===== src/rtl/pipe_shifter_pkg.sv =====
// Shared op encodings and level-split helpers for the pipelined barrel shifter.
// PIPE_SHIFTER_ROTATE_EN makes ROR/ROL legal; otherwise they report as errors.
package shifter_pkg;

    typedef enum logic [2:0] {
        OP_SRL = 3'b000,
        OP_SRA = 3'b001,
        OP_SLL = 3'b010,
        OP_ROR = 3'b011,
        OP_ROL = 3'b100
    } shift_op_e;

    function automatic int log2w(input int w);
        return $clog2(w);
    endfunction

    // Earlier stages take the extra level when levels do not divide evenly.
    function automatic int stage_nlev(input int levels, input int stages, input int s);
        return (levels / stages) + ((s < (levels % stages)) ? 1 : 0);
    endfunction

    function automatic int stage_lo(input int levels, input int stages, input int s);
        return s * (levels / stages) + ((s < (levels % stages)) ? s : (levels % stages));
    endfunction

    function automatic logic op_legal(input logic [2:0] op);
        logic ok;
        ok = 1'b0;
        case (op)
            OP_SRL, OP_SRA, OP_SLL: ok = 1'b1;
`ifdef PIPE_SHIFTER_ROTATE_EN
            OP_ROR, OP_ROL:         ok = 1'b1;
`endif
            default:                ok = 1'b0;
        endcase
        return ok;
    endfunction

endpackage


===== src/rtl/pipe_shifter_if.sv =====
// Request/result handshake bundle for pipe_shifter; master drives requests
// and consumes results, slave is the shifter itself.
interface pipe_shifter_if #(
    parameter int WIDTH = 32
);
    localparam int AMT_W = $clog2(WIDTH);

    logic             in_valid;
    logic             in_ready;
    logic [WIDTH-1:0] in_data;
    logic [2:0]       in_op;
    logic [AMT_W-1:0] in_amt;
    logic             out_valid;
    logic             out_ready;
    logic [WIDTH-1:0] out_data;
    logic             out_err;

    modport master (
        output in_valid, in_data, in_op, in_amt, out_ready,
        input  in_ready, out_valid, out_data, out_err
    );

    modport slave (
        input  in_valid, in_data, in_op, in_amt, out_ready,
        output in_ready, out_valid, out_data, out_err
    );

endinterface


===== src/rtl/pipe_shifter_stage.sv =====
// One pipeline stage: applies barrel levels LO..LO+NLEV-1 and holds one entry.
// Rotate levels exist only when PIPE_SHIFTER_ROTATE_EN is defined.
module shifter_stage
    import shifter_pkg::*;
#(
    parameter int WIDTH = 32,
    parameter int AMT_W = $clog2(WIDTH),
    parameter int LO    = 0,
    parameter int NLEV  = 1,
    parameter bit FIRST = 1'b0
) (
    input  logic             clock,
    input  logic             reset,
    input  logic             up_valid,
    output logic             up_ready,
    input  logic [WIDTH-1:0] up_data,
    input  logic [2:0]       up_op,
    input  logic [AMT_W-1:0] up_amt,
    input  logic             up_err,
    input  logic             dn_ready,
    output logic             dn_valid,
    output logic [WIDTH-1:0] dn_data,
    output logic [2:0]       dn_op,
    output logic [AMT_W-1:0] dn_amt,
    output logic             dn_err
);

    logic             vld_q, vld_d;
    logic [WIDTH-1:0] data_q, data_d;
    logic [2:0]       op_q, op_d;
    logic [AMT_W-1:0] amt_q, amt_d;
    logic             err_q, err_d;

    logic [WIDTH-1:0] shifted;
    logic             err_in;

    // Illegal ops are zeroed at entry; zero survives every later level unchanged.
    always_comb begin
        shifted = up_data;
        err_in  = up_err;
        if (FIRST && !op_legal(up_op)) begin
            shifted = '0;
            err_in  = 1'b1;
        end else begin
            for (int lev = LO; lev < LO + NLEV; lev++) begin
                if (up_amt[lev]) begin
                    case (up_op)
                        OP_SRL: shifted = shifted >> (1 << lev);
                        OP_SRA: shifted = $signed(shifted) >>> (1 << lev);
                        OP_SLL: shifted = shifted << (1 << lev);
`ifdef PIPE_SHIFTER_ROTATE_EN
                        OP_ROR: shifted = (shifted >> (1 << lev)) | (shifted << (WIDTH - (1 << lev)));
                        OP_ROL: shifted = (shifted << (1 << lev)) | (shifted >> (WIDTH - (1 << lev)));
`endif
                        default: shifted = shifted;
                    endcase
                end
            end
        end
    end

    assign up_ready = !vld_q || dn_ready;

    always_comb begin
        vld_d  = vld_q;
        data_d = data_q;
        op_d   = op_q;
        amt_d  = amt_q;
        err_d  = err_q;
        if (up_ready) begin
            vld_d = up_valid;
            if (up_valid) begin
                data_d = shifted;
                op_d   = up_op;
                amt_d  = up_amt;
                err_d  = err_in;
            end
        end
    end

    always_ff @(posedge clock) begin
        if (reset) begin
            vld_q  <= 1'b0;
            data_q <= '0;
            op_q   <= '0;
            amt_q  <= '0;
            err_q  <= 1'b0;
        end else begin
            vld_q  <= vld_d;
            data_q <= data_d;
            op_q   <= op_d;
            amt_q  <= amt_d;
            err_q  <= err_d;
        end
    end

    assign dn_valid = vld_q;
    assign dn_data  = data_q;
    assign dn_op    = op_q;
    assign dn_amt   = amt_q;
    assign dn_err   = err_q;

endmodule


===== src/rtl/pipe_shifter.sv =====
// Pipelined barrel shifter (SRL/SRA/SLL, optional ROR/ROL via PIPE_SHIFTER_ROTATE_EN)
// with valid/ready flow control and bubble collapsing across STAGES entries.
module pipe_shifter
    import shifter_pkg::*;
#(
    parameter int WIDTH  = 32,
    parameter int STAGES = 2
) (
    input  logic          clock,
    input  logic          reset,
    pipe_shifter_if.slave bus
);

    localparam int AMT_W = log2w(WIDTH);

    // Index s is the input of stage s; index STAGES is the output of the last stage.
    logic             vld_w [0:STAGES];
    logic             rdy_w [0:STAGES];
    logic [WIDTH-1:0] data_w[0:STAGES];
    logic [2:0]       op_w  [0:STAGES];
    logic [AMT_W-1:0] amt_w [0:STAGES];
    logic             err_w [0:STAGES];

    assign vld_w[0]  = bus.in_valid;
    assign data_w[0] = bus.in_data;
    assign op_w[0]   = bus.in_op;
    assign amt_w[0]  = bus.in_amt;
    assign err_w[0]  = 1'b0;

    assign rdy_w[STAGES] = bus.out_ready;
    assign bus.in_ready  = rdy_w[0] && !reset;

    for (genvar s = 0; s < STAGES; s++) begin : g_stage
        shifter_stage #(
            .WIDTH (WIDTH),
            .AMT_W (AMT_W),
            .LO    (stage_lo(AMT_W, STAGES, s)),
            .NLEV  (stage_nlev(AMT_W, STAGES, s)),
            .FIRST (s == 0)
        ) u_stage (
            .clock    (clock),
            .reset    (reset),
            .up_valid (vld_w[s]),
            .up_ready (rdy_w[s]),
            .up_data  (data_w[s]),
            .up_op    (op_w[s]),
            .up_amt   (amt_w[s]),
            .up_err   (err_w[s]),
            .dn_ready (rdy_w[s+1]),
            .dn_valid (vld_w[s+1]),
            .dn_data  (data_w[s+1]),
            .dn_op    (op_w[s+1]),
            .dn_amt   (amt_w[s+1]),
            .dn_err   (err_w[s+1])
        );
    end

    assign bus.out_valid = vld_w[STAGES];
    assign bus.out_data  = data_w[STAGES];
    assign bus.out_err   = err_w[STAGES];

    // Op and amount are only needed by downstream levels; the tail copy is dropped.
    logic unused_tail;
    assign unused_tail = ^{op_w[STAGES], amt_w[STAGES]};

endmodule


===== src/flat_wrapper.sv =====
// flat-port wrapper written by rule: the top's interface ports become plain ports
module pipe_shifter_flat import shifter_pkg::*;
#(
    parameter int WIDTH  = 32,
    parameter int STAGES = 2
)
  (clock, reset, bus_in_valid, bus_in_data, bus_in_op, bus_in_amt, bus_out_ready, bus_in_ready, bus_out_valid, bus_out_data, bus_out_err);
  pipe_shifter_if #(.WIDTH(WIDTH)) bus_i ();
  input  logic clock;
  input  logic reset;
  input wire logic [$bits(bus_i.in_valid)-1:0] bus_in_valid;
  input wire logic [$bits(bus_i.in_data)-1:0] bus_in_data;
  input wire logic [$bits(bus_i.in_op)-1:0] bus_in_op;
  input wire logic [$bits(bus_i.in_amt)-1:0] bus_in_amt;
  input wire logic [$bits(bus_i.out_ready)-1:0] bus_out_ready;
  output wire logic [$bits(bus_i.in_ready)-1:0] bus_in_ready;
  output wire logic [$bits(bus_i.out_valid)-1:0] bus_out_valid;
  output wire logic [$bits(bus_i.out_data)-1:0] bus_out_data;
  output wire logic [$bits(bus_i.out_err)-1:0] bus_out_err;
  assign bus_i.in_valid = bus_in_valid;
  assign bus_i.in_data = bus_in_data;
  assign bus_i.in_op = bus_in_op;
  assign bus_i.in_amt = bus_in_amt;
  assign bus_i.out_ready = bus_out_ready;
  assign bus_in_ready = bus_i.in_ready;
  assign bus_out_valid = bus_i.out_valid;
  assign bus_out_data = bus_i.out_data;
  assign bus_out_err = bus_i.out_err;
  pipe_shifter #(.WIDTH(WIDTH), .STAGES(STAGES)) u_core (.clock(clock), .reset(reset), .bus(bus_i));
endmodule

===== config.mk =====
export PLATFORM = asap7
export DESIGN_NAME = pipe_shifter_flat
export DESIGN_NICKNAME = d
export VERILOG_FILES = /design/src/rtl/pipe_shifter_pkg.sv /design/src/rtl/pipe_shifter_if.sv /design/src/rtl/pipe_shifter_stage.sv /design/src/rtl/pipe_shifter.sv /design/src/flat_wrapper.sv
export SDC_FILE = /design/constraint.sdc
export NUM_CORES = 1
export LEC_CHECK = 0
export ABC_CLOCK_PERIOD_IN_PS = 965
export BUFFER_PORTS_ARGS = -buffer_cell BUFx3_ASAP7_75t_R
export CORE_UTILIZATION = 65
export CORNER = TC
export CTS_CLUSTER_DIAMETER = 30
export DETAILED_ROUTE_END_ITERATION = 6
export HOLD_SLACK_MARGIN = 10.0
export PLACE_DENSITY = 0.95
export SETUP_SLACK_MARGIN = 20.0
export SLEW_MARGIN = 20
export SYNTH_ARGS = -nofsm -noshare
export SYNTH_HDL_FRONTEND = slang
export SYNTH_SLANG_ARGS = --single-unit
export TNS_END_PERCENT = 5

===== constraint.sdc =====
# times in ps, capacitances in fF
create_clock -name clock -period 965 [get_ports clock]
set_clock_uncertainty 10 [all_clocks]
set_input_delay 48.25 -clock clock [delete_from_list [all_inputs] [get_ports clock]]
set_output_delay 48.25 -clock clock [all_outputs]
set_load 2 [all_outputs]

==> results by group, run 1 <==
Route
  – Avg WL per Cell: 2.61 µm
  – Routed Antenna Nets: 0
  – First DRT Iteration DRCs: 451
  – DR vias: 8299
  – Final wirelength: 2240 µm
  – DR vias/cell: between 9 and 10
  – # DRC: 0
  – TritonRoute pass-1 iters: 5

Synthesis
  – Syn Nets: 818
  – Synth warn: 1
  – Ranking of synthesized cells by area: DFFHQNx1 (23%), OA211x2 (9.5%), AO21x1 (8.1%)
  – Area share of the largest cell type after synthesis: 23.4%
  – Sequential area share after synthesis: 23.4%
  – Mapped Cells: 774
  – Synthesized area: 91.0 µm²
  – Library cells used by synthesis: 33
  – Area leader, netlist: DFFHQNx1
  – Mean Syn Cell Area: 0.118 µm²
  – Synth Register Bits: 73

Placed design
  – Port bufs: 78
  – Gpl congestion: roughly 0.60
  – Placed Area: 92.3 µm²
  – DP HPWL: 1630 µm
  – Pre-CTS WS: 547 ps

Clock tree
  – CTS Buf Count: 9
  – Worst-path clk slew: about 21 ps
  – CTS H-tree depth: 3
  – CTS tree: built
  – Post-CTS sizing: 0
  – Clock tree sinks: 73
  – Clock Path Buffers: 2
  – Worst-Skew Late Latency: between 60 and 70 ps
  – Root buf cell: BUFx4

Global routing
  – GR Util All Layers: 13.7%
  – First-pass GRT wire length: 3500 µm
  – Pin count of the biggest net entering global routing: 45
  – Grt total ovfl: 0
  – Number of global-route vias before repair: between 7000 and 8000

Timing
  – TNS Setup: 0 ps
  – Max transition margin: 37.9%
  – Tcrit/Tclk final: 43.0%
  – Fmax: ~2400 MHz
  – Setup violators final: 0
  – RSZ-0062 raised after global routing: false
  – Setup ws final: between 500 and 600 ps
  – Fin crit period: 415 ps
  – Slew Limit Fails: 0
  – Tightest Pin Transition: 199 ps
  – Final Hold Vio Count: 0

Pwr
  – PD cells: 2630 nW/µm²
  – Worst VDD drop: 1.08 mV
  – LEAKAGE: 80.8 nW

Critical path
  – Crit-path slowest cell: OR3x1
  – Critical path data required time: around 1000 ps
  – Worst reg-to-reg setup slack: 550 ps
  – CP arrival: 454 ps
  – Kind of end point of the critical path: register
  – Worst-path fanout max: 31
  – CP cell instances: INVx1 > OR3x1 > OA211x2 > AO21x1 > OR3x1 > OA211x2 > AOI211x1
  – Worst r2r dst: u_core.g_stage[1].u_stage.dn_data[9]
  – Worst path bufs/invs: 1
  – Crit start category: register
  – R2R depth: 7
  – Crit path max-delay family: compound AO/OA/AOI/OAI gates
  – Critical path's largest stage delay: 101 ps
  – Kind of critical path: register to register
  – Reg2Reg Launch Point: u_core.g_stage[0].u_stage.dn_op[2]

Finish
  – Final instance area: 95.0 µm²
  – Area Overhead vs Synth: 4.45%
  – # diodes: 0
  – Fraction of layout cells with a size suffix above 1: approximately two fifths
  – Most frequent cells in the layout: AO21x1 (84), BUFx3 (80), OA211x2 (74), DFFHQNx1 (73), INVx1 (65)
  – Nets: 810
  – Commonest non-fill, non-tap cell in the layout: AO21x1

Die
  – Die span in x: 13.8 µm
  – Die height: 13.8 µm
  – Rows: 43
  – Initial Util: 66.6%
  – # IOs: 79
  – Die ar.: 191 µm²
  – Total core area: 137 µm²

Flow run
  – Max Cap Violations: 0

Worst hold path
  – Hold path startpoint: bus_in_op[2]
  – Worst Hold Path EP: u_core.g_stage[0].u_stage.dn_op[2]
  – Hold depth: 2
  – Hold crit path type: input pin to register

Status
  – Status: finished clean
-- cell usage after synthesis --
library cell  instances
AOI221x1              4
OR4x1                 5
AO21x1               84
BUFx2                98
AND4x1                4
AO211x2               3
AO221x1              34
AND5x1                8
AND3x2                1
INVx2                 3
BUFx6f                2
BUFx4f                1
OA211x2              74
BUFx3                 7
OAI22x1              15
AND2x4                1
AO22x1               28
AOI211x1             10
OR3x1                22
OAI21x1               3
DFFHQNx1             73
NAND2x2               1
OA21x2               22
OR2x2                29
AND2x2               43
AO32x1               54
AOI21x1              14
AND3x1               10
AOI22x1               5
NAND2x1              24
NOR2x1               11
INVx1                65
AO222x2              16
-- metrics by stage --
stage	hold slack, ps	cells	power (mW)	util, %
CTS	10.6	854	0.248	69.3
detailed placement	48.6	832	0.185	67.6
floorplan	46.4	774	0.174	-
global placement	48.2	832	0.184	67.6
finish	15.6	857	0.250	69.5
global route	12.7	857	0.255	69.5
-- worst max path at each step --
| stage | startpoint | to | cells past startpoint |
|---|---|---|---|
| finish | u_core.g_stage[0].u_stage.dn_op[2] | u_core.g_stage[1].u_stage.dn_data[9] | 7 |
| global route | u_core.g_stage[0].u_stage.dn_op[2] | u_core.g_stage[1].u_stage.dn_data[14] | 7 |
| CTS | u_core.g_stage[0].u_stage.dn_op[2] | u_core.g_stage[1].u_stage.dn_data[8] | 7 |
| detailed placement | bus_in_amt[0] | u_core.g_stage[0].u_stage.dn_data[14] | 8 |
| global placement | bus_in_amt[0] | u_core.g_stage[0].u_stage.dn_data[14] | 8 |
| floorplan | u_core.g_stage[0].u_stage.dn_op[2] | u_core.g_stage[1].u_stage.dn_data[10] | 8 |
-- layer usage --
layer	wire, µm	vias to the layer above	global-route usage (%)	share of wire [%]
M6	1	0	0	0.045
M1	-	2941	-	-
M4	386	184	3.38	17
M3	1090	1102	28.4	49
M2	619	4064	29.9	28
M7	0	-	0	0
M5	143	8	4.95	6.4
-- cell type report --
class | count | area (µm²)
tap | 86 | 2.51
clock buffer | 16 | 1.91
fill | 616 | 41.6
multi-input combinational | 525 | 58.5
inverter | 68 | 3.02
timing repair buffer | 89 | 7.80
sequential | 73 | 21.3
-- state kept, by name (all words and copies together), names as in the netlist --
signal                           flops
u_core.g_stage.u_stage.dn_data      64
u_core.g_stage.u_stage.dn_valid      2
u_core.g_stage.u_stage.dn_err        2
u_core.g_stage.u_stage.dn_op         3
u_core.g_stage.u_stage.dn_amt        2
-- cell families (layout without fill, tap and decap cells) --
logic type / Yosys count / after routing / synth area share, %
buf+inv: 176 / 173 / 12.3
flops: 73 / 73 / 23.4
compound gates: 366 / 366 / 48.5
simple gates: 159 / 159 / 15.8
-- what timing repair did --
| item | in CTS | in global routing |
|---|---|---|
| hold buffers | 6 | 1 |
| hold endpoints to repair | 13 | 1 |
| setup buffers | 0 | 0 |
| setup endpoints to repair | 0 | 0 |
-- where the power goes --
part | total, mW | switching [mW] | internal, mW
registers | 0.102 | 0.00543 | 0.0963
logic | 0.0827 | 0.0437 | 0.0390
clock network | 0.0657 | 0.0303 | 0.0354
No activity file was read; power rests on OpenSTA's default activity.
==> run 2: changes to the inputs <==
--- a/config.mk
+++ b/config.mk
@@ -5,14 +5,15 @@
 export SDC_FILE = /design/constraint.sdc
 export NUM_CORES = 1
 export LEC_CHECK = 0
-export ABC_CLOCK_PERIOD_IN_PS = 965
+export ABC_AREA = 1
+export ABC_CLOCK_PERIOD_IN_PS = 390
 export BUFFER_PORTS_ARGS = -buffer_cell BUFx3_ASAP7_75t_R
-export CORE_UTILIZATION = 65
+export CORE_UTILIZATION = 61
 export CORNER = TC
 export CTS_CLUSTER_DIAMETER = 30
 export DETAILED_ROUTE_END_ITERATION = 6
 export HOLD_SLACK_MARGIN = 10.0
-export PLACE_DENSITY = 0.95
+export PLACE_DENSITY = 0.91
 export SETUP_SLACK_MARGIN = 20.0
 export SLEW_MARGIN = 20
 export SYNTH_ARGS = -nofsm -noshare
==> constraint.sdc (replaced) <==
# times in ps, capacitances in fF
create_clock -name clock -period 390 [get_ports clock]
set_clock_uncertainty 10 [all_clocks]
set_input_delay 19.5 -clock clock [delete_from_list [all_inputs] [get_ports clock]]
set_output_delay 19.5 -clock clock [all_outputs]
set_load 2 [all_outputs]
==> run 2 against run 1 <==
Compared with the run above:
- register-to-register slack got worse by 500 ps
- count of clock-buffer cells in the layout decreased by 1
- critical endpoint is now u_core.g_stage[0].u_stage.dn_data[6]
- area after synthesis increased by 19%
- hold slack got worse by 6.1 ps
- non-clock buffer count increased by 36
- global-route usage decreased by 1.6 points
- final cell count increased by 33%
- sequential power increased by 150%
- fmax increased by 21%
- combinational power increased to 3.2 times the previous value
- synthesized cell count increased by 29%
- clock power increased by 120%
==> results by group, run 2 <==
Critical path
  – Kind of end point of the critical path: register
  – Crit start category: register
  – Crit path max-delay family: simple AND/OR/NAND/NOR gates
  – Crit-path slowest cell: DFFHQNx1
  – Worst-path fanout max: 12 (-61%)
  – CP cell instances: NOR2x1 > AND2x2 > NOR2x1 > AND2x2 > INVx1 > AOI21x1 > OAI21x1 > AOI21x1
  – CP arrival: 381 ps (-73 ps)
  – Kind of critical path: register to register
  – Worst path bufs/invs: 1 (unchanged)
  – Critical path's largest stage delay: 58 ps (-43 ps)
  – Critical path data required time: 429 ps (-575 ps)

Die
  – Die ar.: 235 µm² (+23%)
  – Initial Util: 61.7% (-4.9 points)
  – Die span in x: 15.3 µm (+11%)
  – Rows: 49 (+14%)
  – Die height: 15.3 µm (+11%)
  – # IOs: 79 (unchanged)
  – Total core area: 176 µm² (+29%)

Timing
  – Tcrit/Tclk final: 87.8% (+45 points)
  – Slew Limit Fails: 0 (unchanged)
  – Fmax: 2920 MHz (+21%)
  – Max transition margin: 54.1% (+16 points)
  – RSZ-0062 raised after global routing: false
  – Setup ws final: 47.8 ps (-502 ps)
  – Setup violators final: 0 (unchanged)
  – Fin crit period: 342 ps (-72.8 ps)
  – Final Hold Vio Count: 0 (unchanged)
  – Tightest Pin Transition: 147 ps (-51.8 ps)
  – TNS Setup: 0 ps (unchanged)

Synthesis
  – Mapped Cells: 998 (+29%)
  – Adder-cell share of the synthesized area: 0% (unchanged)
  – Synth Register Bits: 73 (unchanged)
  – Largest family of logic cells by synthesized area: compound AO/OA/AOI/OAI gates
  – Top-count cell post-synth: AOI21x1
  – Ranking of synthesized cells by area: DFFHQNx1 (20%), AOI21x1 (18%), OAI21x1 (9.7%)
  – Area share of the largest cell type after synthesis: 19.6% (-3.7 points)
  – Xor and xnor area share after synthesis: 0% (unchanged)
  – Area leader, netlist: DFFHQNx1
  – Syn Nets: 1042 (+27%)
  – Most used DFF post-synth: DFFHQNx1
  – Sequential area share after synthesis: 19.6% (-3.7 points)
  – Mean Syn Cell Area: 0.109 µm² (-7.6%)
  – Asr flop ratio synth: 0% (unchanged)
  – Library cells used by synthesis: 33 (unchanged)
  – Post-synth top cells: AOI21x1 (168), NAND2x1 (113), INVx1 (106)
  – Synthesized area: 108 µm² (+19%)
  – Simple-gate share of the synthesized area: 22.8% (+7.0 points)
  – Synth warn: 1 (unchanged)
  – Compound-Gate Fraction of Synth Area: 45.5% (-3.0 points)

Finish
  – Max FFs per register: 64 (unchanged)
  – Fraction of layout cells with a size suffix above 1: 26.5% (-12 points)
  – # diodes: 0 (unchanged)
  – Commonest non-fill, non-tap cell in the layout: AOI21x1
  – Final std cells w/o fill: 1138 (+33%)
  – Most frequent cells in the layout: AOI21x1 (168), NAND2x1 (113), INVx1 (105), BUFx3 (102), OAI21x1 (90)
  – Area Overhead vs Synth: 7.04%
  – Nets: 1079 (+33%)

Placed design
  – Pre-CTS WS: 53.7 ps (-494 ps)
  – Gpl congestion: 0.589 (-1.3%)
  – Port bufs: 78 (unchanged)
  – Dpl cells: 1104 (+33%)
  – DP HPWL: 1840 µm (+13%)

Pwr
  – Worst VDD drop: 1.84 mV (+71%)
  – LEAKAGE: 96.8 nW (+20%)
  – PD cells: 5700 nW/µm² (+120%)

Clock tree
  – CTS Buf Count: 9 (unchanged)
  – Clock tree sinks: 73 (unchanged)
  – Post-CTS Setup Bufs: 0 (unchanged)
  – CTS tree: built
  – Worst-path clk slew: 22 ps (about the same)
  – Worst-Skew Late Latency: 64 ps (about the same)
  – Clock Path Buffers: 2 (unchanged)
  – Root buf cell: BUFx4
  – CTS H-tree depth: 3 (unchanged)

Route
  – First DRT Iteration DRCs: 118 (-74%)
  – Routed Antenna Nets: 0 (unchanged)
  – # DRC: 0 (unchanged)
  – DR vias: 8569 (+3.3%)
  – TritonRoute pass-1 iters: 4 (-1)
  – M2 wire length: 841 µm (+36%)
  – Final wirelength: 2290 µm (+2.4%)
  – DR vias/cell: 7.53 (-22%)
  – M3 WL: 1160 µm (+6.8%)
  – Avg WL per Cell: 2.01 µm (-23%)
  – WL M4: 232 µm (-40%)

Global routing
  – First-pass GRT wire length: 3720 µm (+6.3%)
  – Grt total ovfl: 0 (unchanged)
  – GR Util All Layers: 12.2% (-1.6 points)
  – Pin count of the biggest net entering global routing: 45 (unchanged)
  – Number of global-route vias before repair: 7802 (+11%)

Worst hold path
  – Hold crit path type: input pin to register

Flow run
  – Max Cap Violations: 0 (unchanged)

Status
  – Status: finished clean
## run 2: cell count changes in the layout (fill, tap and decap cells not counted), moves of 22 or more
| cell | change |
|---|---|
| AOI21x1 | +154 |
| BUFx3 | +22 |
| AO32x1 | -54 |
| OA21x2 | +51 |
| NAND2x1 | +89 |
| NOR2x1 | +49 |
| OA211x2 | -73 |
| INVx1 | +40 |
| OAI21x1 | +87 |
| OR2x2 | -23 |
| AO221x1 | -33 |
## run 2: worst paths after layout
path              cells after the start  slack, ps                             startpoint                                     to
setup reg to reg                      8         48     u_core.g_stage[1].u_stage.dn_valid   u_core.g_stage[0].u_stage.dn_data[6]
hold / removal                        3         10                                  reset   u_core.g_stage[0].u_stage.dn_data[1]
hold reg to reg                       2         56  u_core.g_stage[1].u_stage.dn_data[25]  u_core.g_stage[1].u_stage.dn_data[25]
setup / recovery                      8         48     u_core.g_stage[1].u_stage.dn_valid   u_core.g_stage[0].u_stage.dn_data[6]
## run 2: cell families after synthesis
family / Yosys count
compound gates: 447
buf+inv: 210
flops: 73
simple gates: 268
## run 2: repair_timing
action                    4_1_cts  5_1_grt
hold buffers                   16        2
hold endpoints to repair        6        2
resized for setup               0        0
## run 2: metal layers
layer  vias to the layer above  track usage [%]  share of wire [%]
M7                           -                0                  0
M1                        3392                -                  -
M3                         585             24.7                 51
M4                          46             2.41                 10
M2                        4546             29.0                 37
M5                           0             2.67                2.4
M6                           0                0                  0
## run 2: report_power, final
part | internal, mW | switching [mW] | total, mW
Sequential | 0.239 | 0.0125 | 0.252
Clock | 0.0720 | 0.0746 | 0.147
Combinational | 0.104 | 0.158 | 0.262
## run 2: stage by stage
stage | total power, mW | hold WS (ps) | utilization, % | instance area [µm²]
2_1_floorplan | 0.479 | 20.2 | - | 108
3_3_place_gp | 0.515 | 35.7 | 64.3 | 113
3_5_place_dp | 0.517 | 36.0 | 64.3 | 113
4_1_cts | 0.659 | 10.0 | 65.9 | 116
5_1_grt | 0.679 | 10.1 | 66.0 | 116
6_report | 0.661 | 9.55 | 66.0 | 116
## run 2: worst min-delay path, cell delays in order
cell	delay, ps
BUFx3	41
AO21x1	28
AOI21x1	8
## run 2: final cells by class
| class | count | area (µm²) |
|---|---|---|
| multi-input combinational | 715 | 74.1 |
| fill | 930 | 59.8 |
| sequential | 73 | 21.3 |
| clock buffer | 15 | 1.62 |
| clock inverter | 1 | 0.0729 |
| inverter | 111 | 5.03 |
| tap | 98 | 2.86 |
| timing repair buffer | 125 | 11.0 |
